[config.mk]
export PLATFORM = ihp-sg13g2
export DESIGN_NAME = xsram_ctrl
export DESIGN_NICKNAME = d
export VERILOG_FILES = /design/src/rtl/xsram_ctrl.sv
export SDC_FILE = /design/constraint.sdc
export NUM_CORES = 1
export LEC_CHECK = 0
export BUFFER_PORTS_ARGS = -buffer_cell sg13g2_buf_2
export CAP_MARGIN = 40
export CORE_ASPECT_RATIO = 1.4
export CORE_UTILIZATION = 60
export DETAILED_ROUTE_END_ITERATION = 8
export HOLD_SLACK_MARGIN = 0.06
export PLACE_DENSITY = 0.82
export SYNTH_ARGS = -nofsm -noshare
export SYNTH_HDL_FRONTEND = slang
export SYNTH_SLANG_ARGS = --single-unit
[constraint.sdc]
create_clock -name clk -period 3.2 [get_ports clk]
set_clock_uncertainty 0.2 [all_clocks]
set_input_delay 0.64 -clock clk [delete_from_list [all_inputs] [get_ports clk]]
set_output_delay 0.64 -clock clk [all_outputs]
set_load 0.05 [all_outputs]
[src/rtl/xsram_ctrl.sv]
// External SRAM controller: splits 1/2/4-byte bus accesses into 8- or 16-bit
// SRAM beats, with registered strobes and a configurable number of wait states.
`ifndef BUS_WIDTH
`define BUS_WIDTH 32
`endif
`ifndef BUS_ACC_WIDTH
`define BUS_ACC_WIDTH 2
`endif
`ifndef BUS_ACC_1B
`define BUS_ACC_1B 2'b00
`endif
`ifndef BUS_ACC_2B
`define BUS_ACC_2B 2'b01
`endif
`ifndef BUS_ACC_4B
`define BUS_ACC_4B 2'b10
`endif
`ifndef IOR_DIR_OUT
`define IOR_DIR_OUT 1'b1
`endif
`ifndef IOR_DIR_IN
`define IOR_DIR_IN 1'b0
`endif

module xsram_ctrl #(
    parameter int ADDR_WIDTH  = 19,
    parameter int PORT_WIDTH  = 8,
    parameter int WAIT_CYCLES = 0
) (
    input  logic                                     clk,
    input  logic                                     rstn,
    input  logic [ADDR_WIDTH-1:0]                    addr,
    input  logic                                     w_rb,
    input  logic [`BUS_ACC_WIDTH-1:0]                acc,
    input  logic [`BUS_WIDTH-1:0]                    wdata,
    input  logic                                     req,
    output logic [`BUS_WIDTH-1:0]                    rdata,
    output logic                                     resp,
    output logic                                     fault,
    output logic                                     sram_ce_bar,
    output logic                                     sram_oe_bar,
    output logic                                     sram_we_bar,
    output logic [PORT_WIDTH/8-1:0]                  sram_be_bar,
    output logic                                     sram_data_dir,
    input  logic [PORT_WIDTH-1:0]                    sram_data_in,
    output logic [PORT_WIDTH-1:0]                    sram_data_out,
    output logic [ADDR_WIDTH-((PORT_WIDTH==16)?1:0)-1:0] sram_addr
);
    localparam int PB     = PORT_WIDTH / 8;
    localparam int LOG2PB = (PB == 2) ? 1 : 0;
    localparam int SAW    = ADDR_WIDTH - LOG2PB;
    localparam logic [2:0] WAIT_LAST = 3'(WAIT_CYCLES);

    typedef enum logic [2:0] {S_IDLE, S_SETUP, S_STROBE, S_HOLD, S_DONE} state_t;

    state_t                    r_state, w_nState;
    logic [1:0]                r_beat, w_nBeat, w_lastIdx;
    logic [2:0]                r_wcnt, w_nWcnt;
    logic [ADDR_WIDTH-1:0]     r_addr, w_selAddr;
    logic                      r_wrb, w_selWrb;
    logic [`BUS_ACC_WIDTH-1:0] r_acc, w_selAcc;
    logic [`BUS_WIDTH-1:0]     r_wdata, w_selWdata, r_rbuf, w_rbufNext;
    logic                      w_valid, w_accept, w_capture, w_lastBeat, w_inAcc;
    logic [PB-1:0]             w_nBe;
    logic [PORT_WIDTH-1:0]     w_nDout, w_laneData;
    logic [SAW-1:0]            w_nSramAddr;

    always_comb begin
        case (acc)
            `BUS_ACC_1B: w_valid = 1'b1;
            `BUS_ACC_2B: w_valid = ~addr[0];
            `BUS_ACC_4B: w_valid = (addr[1:0] == 2'b00);
            default:     w_valid = 1'b0;
        endcase
    end

    assign fault = req & ~w_valid;

    always_comb begin
        case (r_acc)
            `BUS_ACC_2B: w_lastIdx = (PB == 1) ? 2'd1 : 2'd0;
            `BUS_ACC_4B: w_lastIdx = (PB == 1) ? 2'd3 : 2'd1;
            default:     w_lastIdx = 2'd0;
        endcase
    end

    assign w_lastBeat = (r_beat == w_lastIdx);

    // Reads skip SETUP/HOLD; writes frame each strobe so addr/data stay stable around we.
    always_comb begin
        w_nState  = r_state;
        w_nBeat   = r_beat;
        w_nWcnt   = r_wcnt;
        w_accept  = 1'b0;
        w_capture = 1'b0;
        case (r_state)
            S_IDLE, S_DONE: begin
                w_nState = S_IDLE;
                if (req && w_valid) begin
                    w_accept = 1'b1;
                    w_nState = w_rb ? S_SETUP : S_STROBE;
                    w_nBeat  = 2'd0;
                    w_nWcnt  = 3'd0;
                end
            end
            S_SETUP: begin
                w_nState = S_STROBE;
                w_nWcnt  = 3'd0;
            end
            S_STROBE: begin
                if (r_wcnt != WAIT_LAST) begin
                    w_nWcnt = r_wcnt + 3'd1;
                end else if (r_wrb) begin
                    w_nState = S_HOLD;
                end else begin
                    w_capture = 1'b1;
                    w_nWcnt   = 3'd0;
                    if (w_lastBeat) begin
                        w_nState = S_DONE;
                    end else begin
                        w_nBeat = r_beat + 2'd1;
                    end
                end
            end
            S_HOLD: begin
                if (w_lastBeat) begin
                    w_nState = S_DONE;
                end else begin
                    w_nState = S_SETUP;
                    w_nBeat  = r_beat + 2'd1;
                end
            end
            default: w_nState = S_IDLE;
        endcase
    end

    assign w_selAddr  = w_accept ? addr  : r_addr;
    assign w_selWrb   = w_accept ? w_rb  : r_wrb;
    assign w_selAcc   = w_accept ? acc   : r_acc;
    assign w_selWdata = w_accept ? wdata : r_wdata;
    assign w_inAcc    = (w_nState == S_SETUP) || (w_nState == S_STROBE) || (w_nState == S_HOLD);

    // Outputs are computed from next-state so the registered pins line up with the state.
    always_comb begin
        w_nBe       = '0;
        w_nDout     = '0;
        w_nSramAddr = sram_addr;
        if (!w_inAcc) begin
            w_nBe = '1;
        end else begin
            w_nSramAddr = SAW'(w_selAddr >> LOG2PB) + SAW'(w_nBeat);
            if (PB == 2 && w_selAcc == `BUS_ACC_1B) begin
                w_nBe = w_selAddr[0] ? PB'(2'b01) : PB'(2'b10);
            end
            if (w_selWrb) begin
                if (PB == 2 && w_selAcc == `BUS_ACC_1B) begin
                    w_nDout = PORT_WIDTH'({w_selWdata[7:0], w_selWdata[7:0]});
                end else begin
                    w_nDout = PORT_WIDTH'(w_selWdata >> (int'(w_nBeat) * PORT_WIDTH));
                end
            end
        end
    end

    // A single byte on a 16-bit port lives in lane addr[0] but lands in rdata byte 0.
    always_comb begin
        w_laneData = sram_data_in;
        if (PB == 2 && r_acc == `BUS_ACC_1B) begin
            w_laneData = PORT_WIDTH'(r_addr[0] ? sram_data_in[PORT_WIDTH-1 -: 8] : sram_data_in[7:0]);
        end
    end

    assign w_rbufNext = r_rbuf | (`BUS_WIDTH'(w_laneData) << (int'(r_beat) * PORT_WIDTH));

    always_ff @(posedge clk) begin
        if (!rstn) begin
            r_state       <= S_IDLE;
            r_beat        <= 2'd0;
            r_wcnt        <= 3'd0;
            r_addr        <= '0;
            r_wrb         <= 1'b0;
            r_acc         <= `BUS_ACC_1B;
            r_wdata       <= '0;
            r_rbuf        <= '0;
            rdata         <= '0;
            resp          <= 1'b0;
            sram_addr     <= '0;
            sram_ce_bar   <= 1'b1;
            sram_oe_bar   <= 1'b1;
            sram_we_bar   <= 1'b1;
            sram_be_bar   <= '1;
            sram_data_dir <= `IOR_DIR_IN;
            sram_data_out <= '0;
        end else begin
            r_state <= w_nState;
            r_beat  <= w_nBeat;
            r_wcnt  <= w_nWcnt;
            if (w_accept) begin
                r_addr  <= addr;
                r_wrb   <= w_rb;
                r_acc   <= acc;
                r_wdata <= wdata;
                r_rbuf  <= '0;
            end else if (w_capture) begin
                r_rbuf <= w_rbufNext;
            end
            if (w_capture && w_lastBeat) begin
                rdata <= w_rbufNext;
            end
            resp          <= (w_nState == S_DONE);
            sram_addr     <= w_nSramAddr;
            sram_ce_bar   <= ~w_inAcc;
            sram_oe_bar   <= ~((w_nState == S_STROBE) && !w_selWrb);
            sram_we_bar   <= ~((w_nState == S_STROBE) && w_selWrb);
            sram_be_bar   <= w_nBe;
            sram_data_dir <= (w_inAcc && w_selWrb) ? `IOR_DIR_OUT : `IOR_DIR_IN;
            sram_data_out <= w_nDout;
        end
    end

endmodule

==> metrics, run 1 <==
fraction of layout cells with a size suffix above 1 17.61%; post-CTS setup buffers 0; Skew-Pair Late Insertion Delay 0.37 ns; first-pass GRT wire length between 40000 and 50000 microns; max_slew headroom 84.64%; Metal3 Wirelength 10990 microns; Cell Int Power approximately 4400 uW; H-tree levels 5; maximum root-to-sink buffer count 3; Synth top area share 52.90%; die area about 37000 sq um; RSZ-0062 raised after global routing no; post-synthesis sequential area ratio between 50 and 60%; status finished, violations left; WL Metal2 16270 microns; most common flop cell mapped by yosys dfrbpq_1; number of placed cells counting well taps about 1100; clock buffers created by TritonCTS just under 50; Slowest cell on crit path a221oi_1; Startpoint Class flip-flop; Final Util about 76%; Synth area leader dfrbpq_1; TritonCTS Sinks 157; CP arrival about 2.3 ns; gr usage total between 10% and 20%; Site Rows between 40 and 50; Synth Area per Inst 17.39 sq um; Cell Pwr Density 293.2 nW/um^2; Unique masters post-synth 38; Hold Path Class reg2reg; violated checks fanout limit; total wire length approximately 28000 microns; worst hold endpoint sram_addr[6]$_SDFFE_PN0P_; worst hold start sram_addr[6]$_SDFFE_PN0P_; Worst Setup Path Type reg2reg; r2r endpoint sram_addr[4]$_SDFFE_PN0P_; Initial Utilization just over 60%; Non-Filler Instances 1170; area occupied by multi-input gates ~6000 sq um; Nets approximately 1200; Peak VDD IR around 4800 uV; worst r2r src r_beat[1]$_SDFF_PN0_; Post-Syn Instances between 800 and 900; Max Clk Rate about 0.44 GHz; post-CTS sizing 0; most frequent cell after synthesis dfrbpq_1; CP required about 3.2 ns; pin count of the biggest net entering global routing 17; Worst setup EP type flip-flop; Final Max Tran Viols 0; hold path depth 2; Post-Syn Area between 10000 and 15000 sq um; total net switching power between 900 and 1000 uW; Syn. warnings 1; Buf/Inv on CP 2; maxcap violations 0; clock root buffer buf_8; Area Growth Syn to Fin 24.63%; Comb power frac under 10%; max-fanout violation count 1; Synth top cells by count 157 x dfrbpq_1, 152 x nand2_1, 124 x a21oi_1; # setup viols final 0; FF/Latch Area around 7700 sq um; Total Negative Setup Slacks 0 ns; Worst path max stage delay ~0.29 ns; Fin. Hold Viols 0; layout filler cell count 994; CTS tree built; initial antenna violation count 0; # DRC 0; FF+latch count, synth ~160; Initial DRC Count about 400; DIE WIDTH approximately 170 microns; switch share between 10% and 20%; GPL Wtd Cong 0.5206; top cell family by delay on the critical path compound AO/OA/AOI/OAI gates; CTS clk-pin slew, worst paths 0.03 ns; antenna cells 0; Clock Power Share about two fifths; Tmin final between 2 and 2.5 ns; HPWL Detailed 21180 microns; leak pwr around 0.48 uW; Worst-Margin Slew about 0.39 ns; vias approximately 6700; DR vias/cell 5.712; drt first pass iters 4; hold_buf cts 0; R2R setup slack between 0.9 and 1 ns; wire per inst approximately 24 microns; placed cell area about 17000 sq um; Final period util between 70 and 80%; Design Power about 5300 uW; crit path cell chain buf_1 -> nor2_1 -> a221oi_1 -> a221oi_1 -> or2_2 -> a21oi_2 -> buf_1 -> nor3_1 -> xnor2_1 -> o21ai_1; Final Cell Area 18120 sq um; top post-synthesis cells by area dfrbpq_1 53%, a21oi_1 7.7%, nand2_1 7.6%; Die Y 219.2 microns; number of global-route vias before repair around 6700; port bufs 130; Core ar. around 24000 sq um; Flop pwr share approximately 52%; grt total ovfl 0; Ports roughly 130; number of routed nets with antenna violations 0; Metal4 Routed Length 978 microns; CP Max Fanout 8; Tap Cells 0; reg2reg path depth 10
==> flip-flops by register name, indices dropped and copies added, names as in the netlist <==
register       cells
sram_data_out      8
r_wcnt             3
resp               1
sram_addr         19
r_state            2
r_wdata           32
r_beat             2
r_wrb              1
rdata             32
sram_we_bar        1
r_rbuf            32
r_addr            19
sram_data_dir      1
sram_ce_bar        1
sram_oe_bar        1
r_acc              2
==> logic make-up (layout without fill, tap and decap cells) <==
family | Yosys count | in the layout | share of synthesized area [%]
XOR/XNOR | 17 | 17 | 1.697
buffers and inverters | 84 | 262 | 5.590
AND/OR/NAND/NOR | 336 | 336 | 19.67
other | 1 | 157 | 0.04991
multiplexers | 39 | 39 | 7.088
AO/OA/AOI/OAI | 202 | 202 | 13.01
flip-flops | 157 | 157 | 52.90
==> worst max-delay path by stage <==
stage	start	end	cells past startpoint
after global placement	addr[0]	sram_data_out[5]$_SDFF_PN0_	10
after detailed placement	acc[0]	sram_addr[13]$_SDFFE_PN0P_	9
after CTS	r_beat[1]$_SDFF_PN0_	sram_addr[13]$_SDFFE_PN0P_	9
after global routing	acc[0]	sram_addr[5]$_SDFFE_PN0P_	11
after floorplan	addr[0]	sram_addr[18]$_SDFFE_PN0P_	10
final	r_beat[1]$_SDFF_PN0_	sram_addr[4]$_SDFFE_PN0P_	10
==> cell type report <==
type | instances | area share, %
Multi-Input combinational cell | 594 | 33.27
Clock buffer | 49 | 8.300
Timing Repair Buffer | 197 | 9.211
Clock inverter | 3 | 0.09011
Tie cell | 157 | 6.288
Inverter | 13 | 0.4005
Sequential cell | 157 | 42.44
==> per-stage QoR <==
| stage | setup slack, ns | hold WS, ns |
|---|---|---|
| finish | 0.9524 | 0.07962 |
| global route | 0.8161 | 0.09533 |
| CTS | 0.9850 | 0.08011 |
| detailed placement | 0.6271 | 0.07315 |
| global placement | 0.6759 | 0.07001 |
| floorplan | 1.031 | 0.06157 |
==> tightest hold or removal path: cells and delay by family (launching register included) <==
kind             cells  cell delay (ns)
AO/OA/AOI/OAI        1             0.04
flip-flops           1             0.17
AND/OR/NAND/NOR      1             0.04
==> power by group through the flow <==
stage               clock [uW]  sequential, uW  combinational [uW]
finish                    2130            2780                 405
global route              2230            2780                 441
CTS                       2140            2780                 400
detailed placement           0            2800                 395
global placement             0            2800                 391
floorplan                    0            2850                 234
==> layout by cell type, fill, tap and decap left out, types with 3 or more instances in the layout <==
cell type / synthesis / layout
and4_1: 4 / 4
tiehi: 1 / 157
buf_1: 40 / 65
inv_1: 12 / 15
nor2_1: 86 / 86
and2_1: 23 / 23
mux4_1: 16 / 16
a21oi_2: 3 / 3
a221oi_1: 3 / 3
and3_1: 6 / 6
nand4_1: 7 / 7
nor2b_1: 10 / 10
a21o_1: 5 / 5
nand2b_1: 5 / 5
nor3_1: 7 / 7
a22oi_1: 5 / 5
a21oi_1: 124 / 124
buf_8: 9 / 33
nor4_1: 5 / 5
buf_2: 15 / 132
nand3_1: 7 / 7
dfrbpq_1: 157 / 157
mux2_1: 21 / 21
o21ai_1: 62 / 62
xnor2_1: 15 / 15
nor4_2: 11 / 11
or2_1: 3 / 3
buf_16: 0 / 16
nand2_1: 152 / 152
==> metal layers <==
metal   GRT usage (%)  share of wire (%)
Metal5              0                  0
Metal4         0.1129                3.5
Metal3          13.90                 39
Metal2          30.15                 58
Note: power is estimated with default switching activity, not from simulation.
==> run 2: changes to the inputs <==
ABC_AREA = 1   (was not set)
CORE_UTILIZATION = 56   (was 60)
PLACE_DENSITY = 0.78   (was 0.82)
clock period = 2.3 ns   (was 3.2 ns; I/O delays follow)
==> run 2 against run 1 <==
Compared with the run above: the run ends with fanout limit, setup timing unresolved; worst setup slack lost 0.99 ns; combinational power rose by 86%; synthesized cell count is 4.7% lower; sequential power up 42%; critical path depth up 9; critical path type is now in2reg; largest power group unchanged.
==> metrics, run 2 <==
max_slew headroom 87.83% (+3.2 points); Fin. Hold Viols 0 (unchanged); # DRC 0 (unchanged); Synth Area per Inst 16.38 sq um (-5.8%); Non-Filler Instances 1269 (+8.5%); CP required 2.34 ns (-0.89 ns); Syn. warnings 1 (unchanged); FF+latch count, synth 157 (unchanged); Largest regs r_rbuf: 32 flops, r_wdata: 32 flops, rdata: 32 flops; Slowest cell on crit path buf_1; Post-Syn Instances 797 (-4.7%); Worst path max stage delay 0.17 ns (-0.12 ns); pin count of the biggest net entering global routing 17 (unchanged); Hold Path Class reg2reg; Worst-Margin Slew 0.3051 ns (-0.08008 ns); number of routed nets with antenna violations 0 (unchanged); drt first pass iters 4 (unchanged); Worst Setup Path Type in2reg; Skew-Pair Late Insertion Delay 0.37 ns (about the same); Comb power frac 9.9% (+2.3 points); maxcap violations 0 (unchanged); WL Metal2 15690 microns (-3.6%); Worst Slack Setup Final -0.04055 ns (-0.9930 ns); first-pass GRT wire length 42170 microns (-5.4%); top post-synthesis cells by area dfrbpq_1 59%, nor2_1 8.3%, o21ai_1 7.4%; TritonCTS Sinks 157 (unchanged); CP arrival 2.38 ns (+0.11 ns); Site Rows 47 (-2.1%); layout filler cell count 996 (+0.20%); Unique masters post-synth 28 (-26%); DIE WIDTH 164.0 microns (-1.5%); Metal3 Wirelength 10060 microns (-8.5%); total wire length 26730 microns (-5.4%); Final Util 78.46% (+2.2 points); maximum root-to-sink buffer count 3 (unchanged); HPWL Detailed 20580 microns (-2.9%); Area Growth Syn to Fin 37.38%; Final Max Tran Viols 0 (unchanged); CP Max Fanout 7 (-1); Initial Utilization 57.11% (-4.0 points); clock root buffer buf_8; CTS tree built; post-synthesis sequential area ratio 58.92% (+6.0 points); # setup viols final 3 (+3); Startpoint Class input port; total net switching power 1431 uW (+53%); most frequent cell after synthesis dfrbpq_1; DR vias/cell 5.184 (-9.2%); vias 6579 (-1.6%); Flop pwr share 51.5% (-0.8 points); Synth area leader dfrbpq_1; initial antenna violation count 0 (unchanged); violated checks fanout limit, setup timing; die area 35370 sq um (-3.1%); most common cell after layout, fill and taps aside buf_1; Post-Syn Area 13050 sq um (-10%); Final period util 101.8%; GPL Wtd Cong 0.5322 (+2.2%); switch share 18.68% (+1.1 points); leak pwr 0.4226 uW (-11%); Total Negative Setup Slacks -0.1029 ns (-0.1029 ns); Tmin final approximately 2.3 ns; Core ar. 22850 sq um (-3.9%); Tap Cells 0 (unchanged); Nets 1333 (+8.0%); clock buffers created by TritonCTS 49 (unchanged); crit path cell chain buf_2 -> a21oi_2 -> or2_1 -> nand2_2 -> buf_2 -> buf_2 -> buf_1 -> buf_1 -> buf_1 -> o21ai_1 -> inv_1 -> nand3_1 -> nor3_2 -> nand3_1 -> buf_1 -> buf_2 -> o21ai_1 -> nand2b_1 -> a21oi_1; Initial DRC Count 416 (+2.0%); wire per inst 21.06 microns (-13%); RSZ-0062 raised after global routing yes; number of placed cells counting well taps 1210 (+8.2%); Max Clk Rate about 0.43 GHz; fraction of layout cells with a size suffix above 1 16.78% (-0.82 points); Worst setup EP type flip-flop; Synth top cells by count 157 x dfrbpq_1, 150 x nor2_1, 107 x o21ai_1; Die Y 215.6 microns (-1.6%); Clock Power Share 38.6% (-1.5 points); Cell Pwr Density 427.2 nW/um^2 (+46%); gr usage total 10.39% (-0.13 points); most common flop cell mapped by yosys dfrbpq_1; CTS clk-pin slew, worst paths 0.03 ns (about the same); Design Power 7660 uW (+44%); number of global-route vias before repair 6698 (+0.42%); Peak VDD IR 11020 uV (+130%); port bufs 130 (unchanged); most frequent cells in the layout 172 x buf_1, 157 x tiehi, 156 x dfrbpq_1; Cell Int Power 6229 uW (+42%); Metal4 Routed Length 976 microns (-0.20%); status finished, violations left; H-tree levels 5 (unchanged); antenna cells 0 (unchanged); max-fanout violation count 1 (unchanged); Synth top area share 58.92% (+6.0 points); grt total ovfl 0 (unchanged); Ports 131 (unchanged)
[run 2: power groups by stage]
stage / sequential [uW] / combinational (uW) / clock (uW)
global route: 3960 / 832 / 3100
global placement: 3970 / 720 / 0
detailed placement: 3970 / 733 / 0
CTS: 3950 / 745 / 2990
finish: 3950 / 755 / 2960
floorplan: 4100 / 337 / 0
[run 2: cell type report]
| cell class | count | area, sq um | area share (%) |
|---|---|---|---|
| Sequential cell | 157 | 7693 | 42.90 |
| Clock buffer | 49 | 1504 | 8.388 |
| Multi-Input combinational cell | 553 | 4826 | 26.91 |
| Clock inverter | 3 | 16.33 | 0.09107 |
| Timing Repair Buffer | 313 | 2544 | 14.19 |
| Tie cell | 157 | 1139 | 6.354 |
| Inverter | 37 | 208.7 | 1.164 |
[run 2: repair_timing]
item / 4_1_cts / 5_1_grt
setup buffers: 9 / 4
setup endpoints to repair: 3 / 10
hold buffers: 0 / 0
endpoints found under the hold margin: 0 / 0
gates resized for setup: 6 / 5
pin swaps: 1 / 1
[run 2: per-stage QoR]
stage | instance area (sq um) | hold WS [ns] | setup slack, ns
6_report | 17930 | 0.08082 | -0.04055
3_5_place_dp | 16330 | 0.07569 | -0.3910
5_1_grt | 17930 | 0.08542 | -0.2959
3_3_place_gp | 16330 | 0.07074 | -0.2992
4_1_cts | 17930 | 0.07194 | -0.02644
2_1_floorplan | 14210 | 0.06243 | -0.4559
[run 2: final timing paths]
kind / start / endpoint / slack, ns / depth (start not counted)
hold reg to reg: r_rbuf[17]$_SDFFE_PP0P_ / r_rbuf[17]$_SDFFE_PP0P_ / 0.08 / 2
hold / removal: r_rbuf[17]$_SDFFE_PP0P_ / r_rbuf[17]$_SDFFE_PP0P_ / 0.08 / 2
setup / recovery: addr[0] / sram_addr[16]$_SDFFE_PN0P_ / -0.04 / 19
setup reg to reg: r_acc[0]$_SDFFE_PN0P_ / sram_addr[16]$_SDFFE_PN0P_ / -0.03 / 22
[run 2: cell families after synthesis]
kind of cell | after synthesis | share of synthesized area, %
AND/OR/NAND/NOR | 345 | 21.55
AO/OA/AOI/OAI | 196 | 13.79
flip-flops | 157 | 58.92
buffers and inverters | 86 | 4.351
XOR/XNOR | 12 | 1.334
other | 1 | 0.05560
[run 2: per-layer routing]
layer / part of all wire, % / up-vias / track usage (%)
Metal2: 59 / 2857 / 28.89
Metal3: 38 / 164 / 13.99
Metal5: 0 / - / 0
Metal1: - / 3558 / -
Metal4: 3.7 / 0 / 0.3344
[run 2: worst max-delay path, delay by kind of cell]
| kind | cells | cell delay (ns) |
|---|---|---|
| and+or+nand+nor | 6 | 0.65 |
| buffers and inverters | 9 | 0.97 |
| AOI/OAI and AO/OA | 4 | 0.31 |
==> run 3: changes to the inputs <==
SKIP_LAST_GASP = 1   (was not set)
==> run 3 against run 2 <==
Compared with the run above: combinational power hardly changed; count of clock-buffer cells in the layout did not move; power about the same; fmax fell by 0.16%; wire length is essentially flat; the run still ends with fanout limit, setup timing unresolved; sequential cell count did not move; worst setup slack lost 0.0037 ns; register-to-register slack barely moved.
==> metrics, run 3 (same netlist as run 2, synthesis figures left out) <==
Core ar. 22850 sq um (unchanged); clock buffers created by TritonCTS 49 (unchanged); Flop pwr share 51.5% (about the same); Area Growth Syn to Fin 37.35% (about the same); number of placed cells counting well taps 1210 (unchanged); violated checks fanout limit, setup timing; GRT Max-Usage Layer Metal2; R2R setup slack -0.03 ns (about the same); CTS tree built; number of routed nets with antenna violations 0 (unchanged); antenna cells 0 (unchanged); Crit. path cell count 19 (unchanged); total wire length 26740 microns (about the same); Worst Setup Path Type in2reg; Worst setup EP type flip-flop; TritonCTS Sinks 157 (unchanged); H-tree levels 5 (unchanged); clock root buffer buf_8; Metal3 Use GR 13.99% (unchanged); worst r2r src r_acc[0]$_SDFFE_PN0P_; layout filler cell count 997 (+0.10%); reg2reg path depth 22 (unchanged); crit path from addr[0]; Worst path max stage delay 0.17 ns (about the same); Initial Utilization 57.11% (unchanged); Hold Path Class reg2reg; vias 6601 (+0.33%); Die Y 215.6 microns (unchanged); # DRC 0 (unchanged); Max Clk Rate 0.4266 GHz (-0.16%); GPL Wtd Cong 0.5322 (unchanged); Metal4 Use GR 0.3344% (unchanged); most frequent cells in the layout 172 x buf_1, 157 x tiehi, 156 x dfrbpq_1; top cell family by delay on the critical path buffers and inverters; Largest regs r_rbuf: 32 flops, r_wdata: 32 flops, rdata: 32 flops; Buf/Inv on CP 9 (unchanged); Slowest cell on crit path buf_1; Site Rows 47 (unchanged); maximum root-to-sink buffer count 3 (unchanged); most common cell after layout, fill and taps aside buf_1; DR vias/cell 5.202 (+0.33%); Worst-Margin Slew 0.3051 ns (unchanged); first-pass GRT wire length 42170 microns (unchanged); max_slew headroom 87.83% (unchanged); FF/Latch Area 7693 sq um (unchanged); DIE WIDTH 164.0 microns (unchanged); initial antenna violation count 0 (unchanged); pin count of the biggest net entering global routing 17 (unchanged); leak pwr 0.4225 uW (about the same); Comb power frac 9.8% (about the same); Peak VDD IR 11020 uV (about the same); grt total ovfl 0 (unchanged); Skew-Pair Late Insertion Delay 0.37 ns (about the same); Tap Cells 0 (unchanged); CTS clk-pin slew, worst paths 0.03 ns (about the same); # setup viols final 3 (unchanged); number of global-route vias before repair 6698 (unchanged); HPWL Detailed 20580 microns (unchanged); Final Max Tran Viols 0 (unchanged); Place WS -0.3910 ns (unchanged); gr usage total 10.39% (unchanged); area occupied by multi-input gates 4823 sq um (about the same); wire per inst 21.07 microns (about the same); r2r endpoint sram_addr[16]$_SDFFE_PN0P_; Worst Slack Setup Final -0.04428 ns (-0.003726 ns); hold_buf cts 0 (unchanged); CP endpoint sram_addr[16]$_SDFFE_PN0P_; Tmin final 2.344 ns (+0.003726 ns); max-fanout violation count 1 (unchanged); maxcap violations 0 (unchanged); switch share 18.67% (about the same); Final Cell Area 17930 sq um (about the same); Non-Filler Instances 1269 (unchanged); fraction of layout cells with a size suffix above 1 16.71% (-0.079 points); total net switching power 1429 uW (about the same); drt first pass iters 4 (unchanged); Fin. Hold Viols 0 (unchanged); worst hold start r_rbuf[17]$_SDFFE_PP0P_; Cell Pwr Density 427.1 nW/um^2 (about the same); status finished, violations left; CP arrival 2.38 ns (about the same); placed cell area 16330 sq um (unchanged); GR Util Metal2 28.89% (unchanged); CP Max Fanout 7 (unchanged); Startpoint Class input port; die area 35370 sq um (unchanged); port bufs 130 (unchanged); crit path cell chain buf_2 -> a21oi_2 -> or2_1 -> nand2_2 -> buf_2 -> buf_2 -> buf_1 -> buf_1 -> buf_1 -> o21ai_1 -> inv_1 -> nand3_1 -> nor3_2 -> nand3_1 -> buf_1 -> buf_2 -> o21ai_1 -> nand2b_1 -> a21oi_1; Cell Int Power 6228 uW (about the same); Nets 1333 (unchanged); Final period util 101.9% (+0.16 points); Initial DRC Count 383 (-7.9%); Ports 131 (unchanged); Clock Power Share 38.6% (about the same); RSZ-0062 raised after global routing yes; CP required 2.34 ns (about the same)
## run 3: tightest hold or removal path, stage by stage, from the launching register on
cell and delay, ns:
dfrbpq_1 0.17, a21oi_1 0.04, nor2_1 0.03
## run 3: cell type report
cell class,count,area share (%)
tie,157,6.356
clock inverter,3,0.09108
inverter,37,1.164
sequential,157,42.91
clock buffer,49,8.390
timing repair buffer,313,14.19
multi-input combinational,553,26.90
## run 3: power by group through the flow
| stage | clock network (uW) | registers (uW) | logic, uW |
|---|---|---|---|
| 2_1_floorplan | 0 | 4100 | 337 |
| 3_3_place_gp | 0 | 3970 | 720 |
| 3_5_place_dp | 0 | 3970 | 733 |
| 4_1_cts | 2990 | 3950 | 745 |
| 5_1_grt | 3100 | 3960 | 831 |
| 6_report | 2960 | 3950 | 754 |
## run 3: layer usage
layer	routed length, microns	part of all wire [%]
Metal5	0	0
Metal3	10080	38
Metal4	1012	3.8
Metal2	15650	59
## run 3: how the worst min path moves through the flow
stage	slack (ns)	to	cells after the start
after CTS	0.07	sram_addr[16]$_SDFFE_PN0P_	3
after global placement	0.07	r_rbuf[23]$_SDFFE_PP0P_	2
final	0.08	r_rbuf[17]$_SDFFE_PP0P_	2
after global routing	0.09	sram_addr[16]$_SDFFE_PN0P_	3
after detailed placement	0.08	r_rbuf[22]$_SDFFE_PP0P_	2
after floorplan	0.06	r_rbuf[0]$_SDFFE_PP0P_	2
## run 3: stage by stage
stage               TNS [ns]  total power (uW)  hold WS [ns]  util [%]
global route          -1.200              7890       0.08542     78.45
detailed placement    -2.667              4708       0.07569     71.44
floorplan             -1.873              4433       0.06243         -
global placement      -1.706              4691       0.07074     71.44
finish               -0.1117              7658       0.08082     78.45
CTS                 -0.02787              7678       0.07194     78.45
## run 3: repair_timing
| item | in CTS | in global routing |
|---|---|---|
| setup buffers | 9 | 4 |
| gates resized for setup | 5 | 5 |
| setup endpoints to repair | 3 | 10 |
| pin swaps | 1 | 1 |
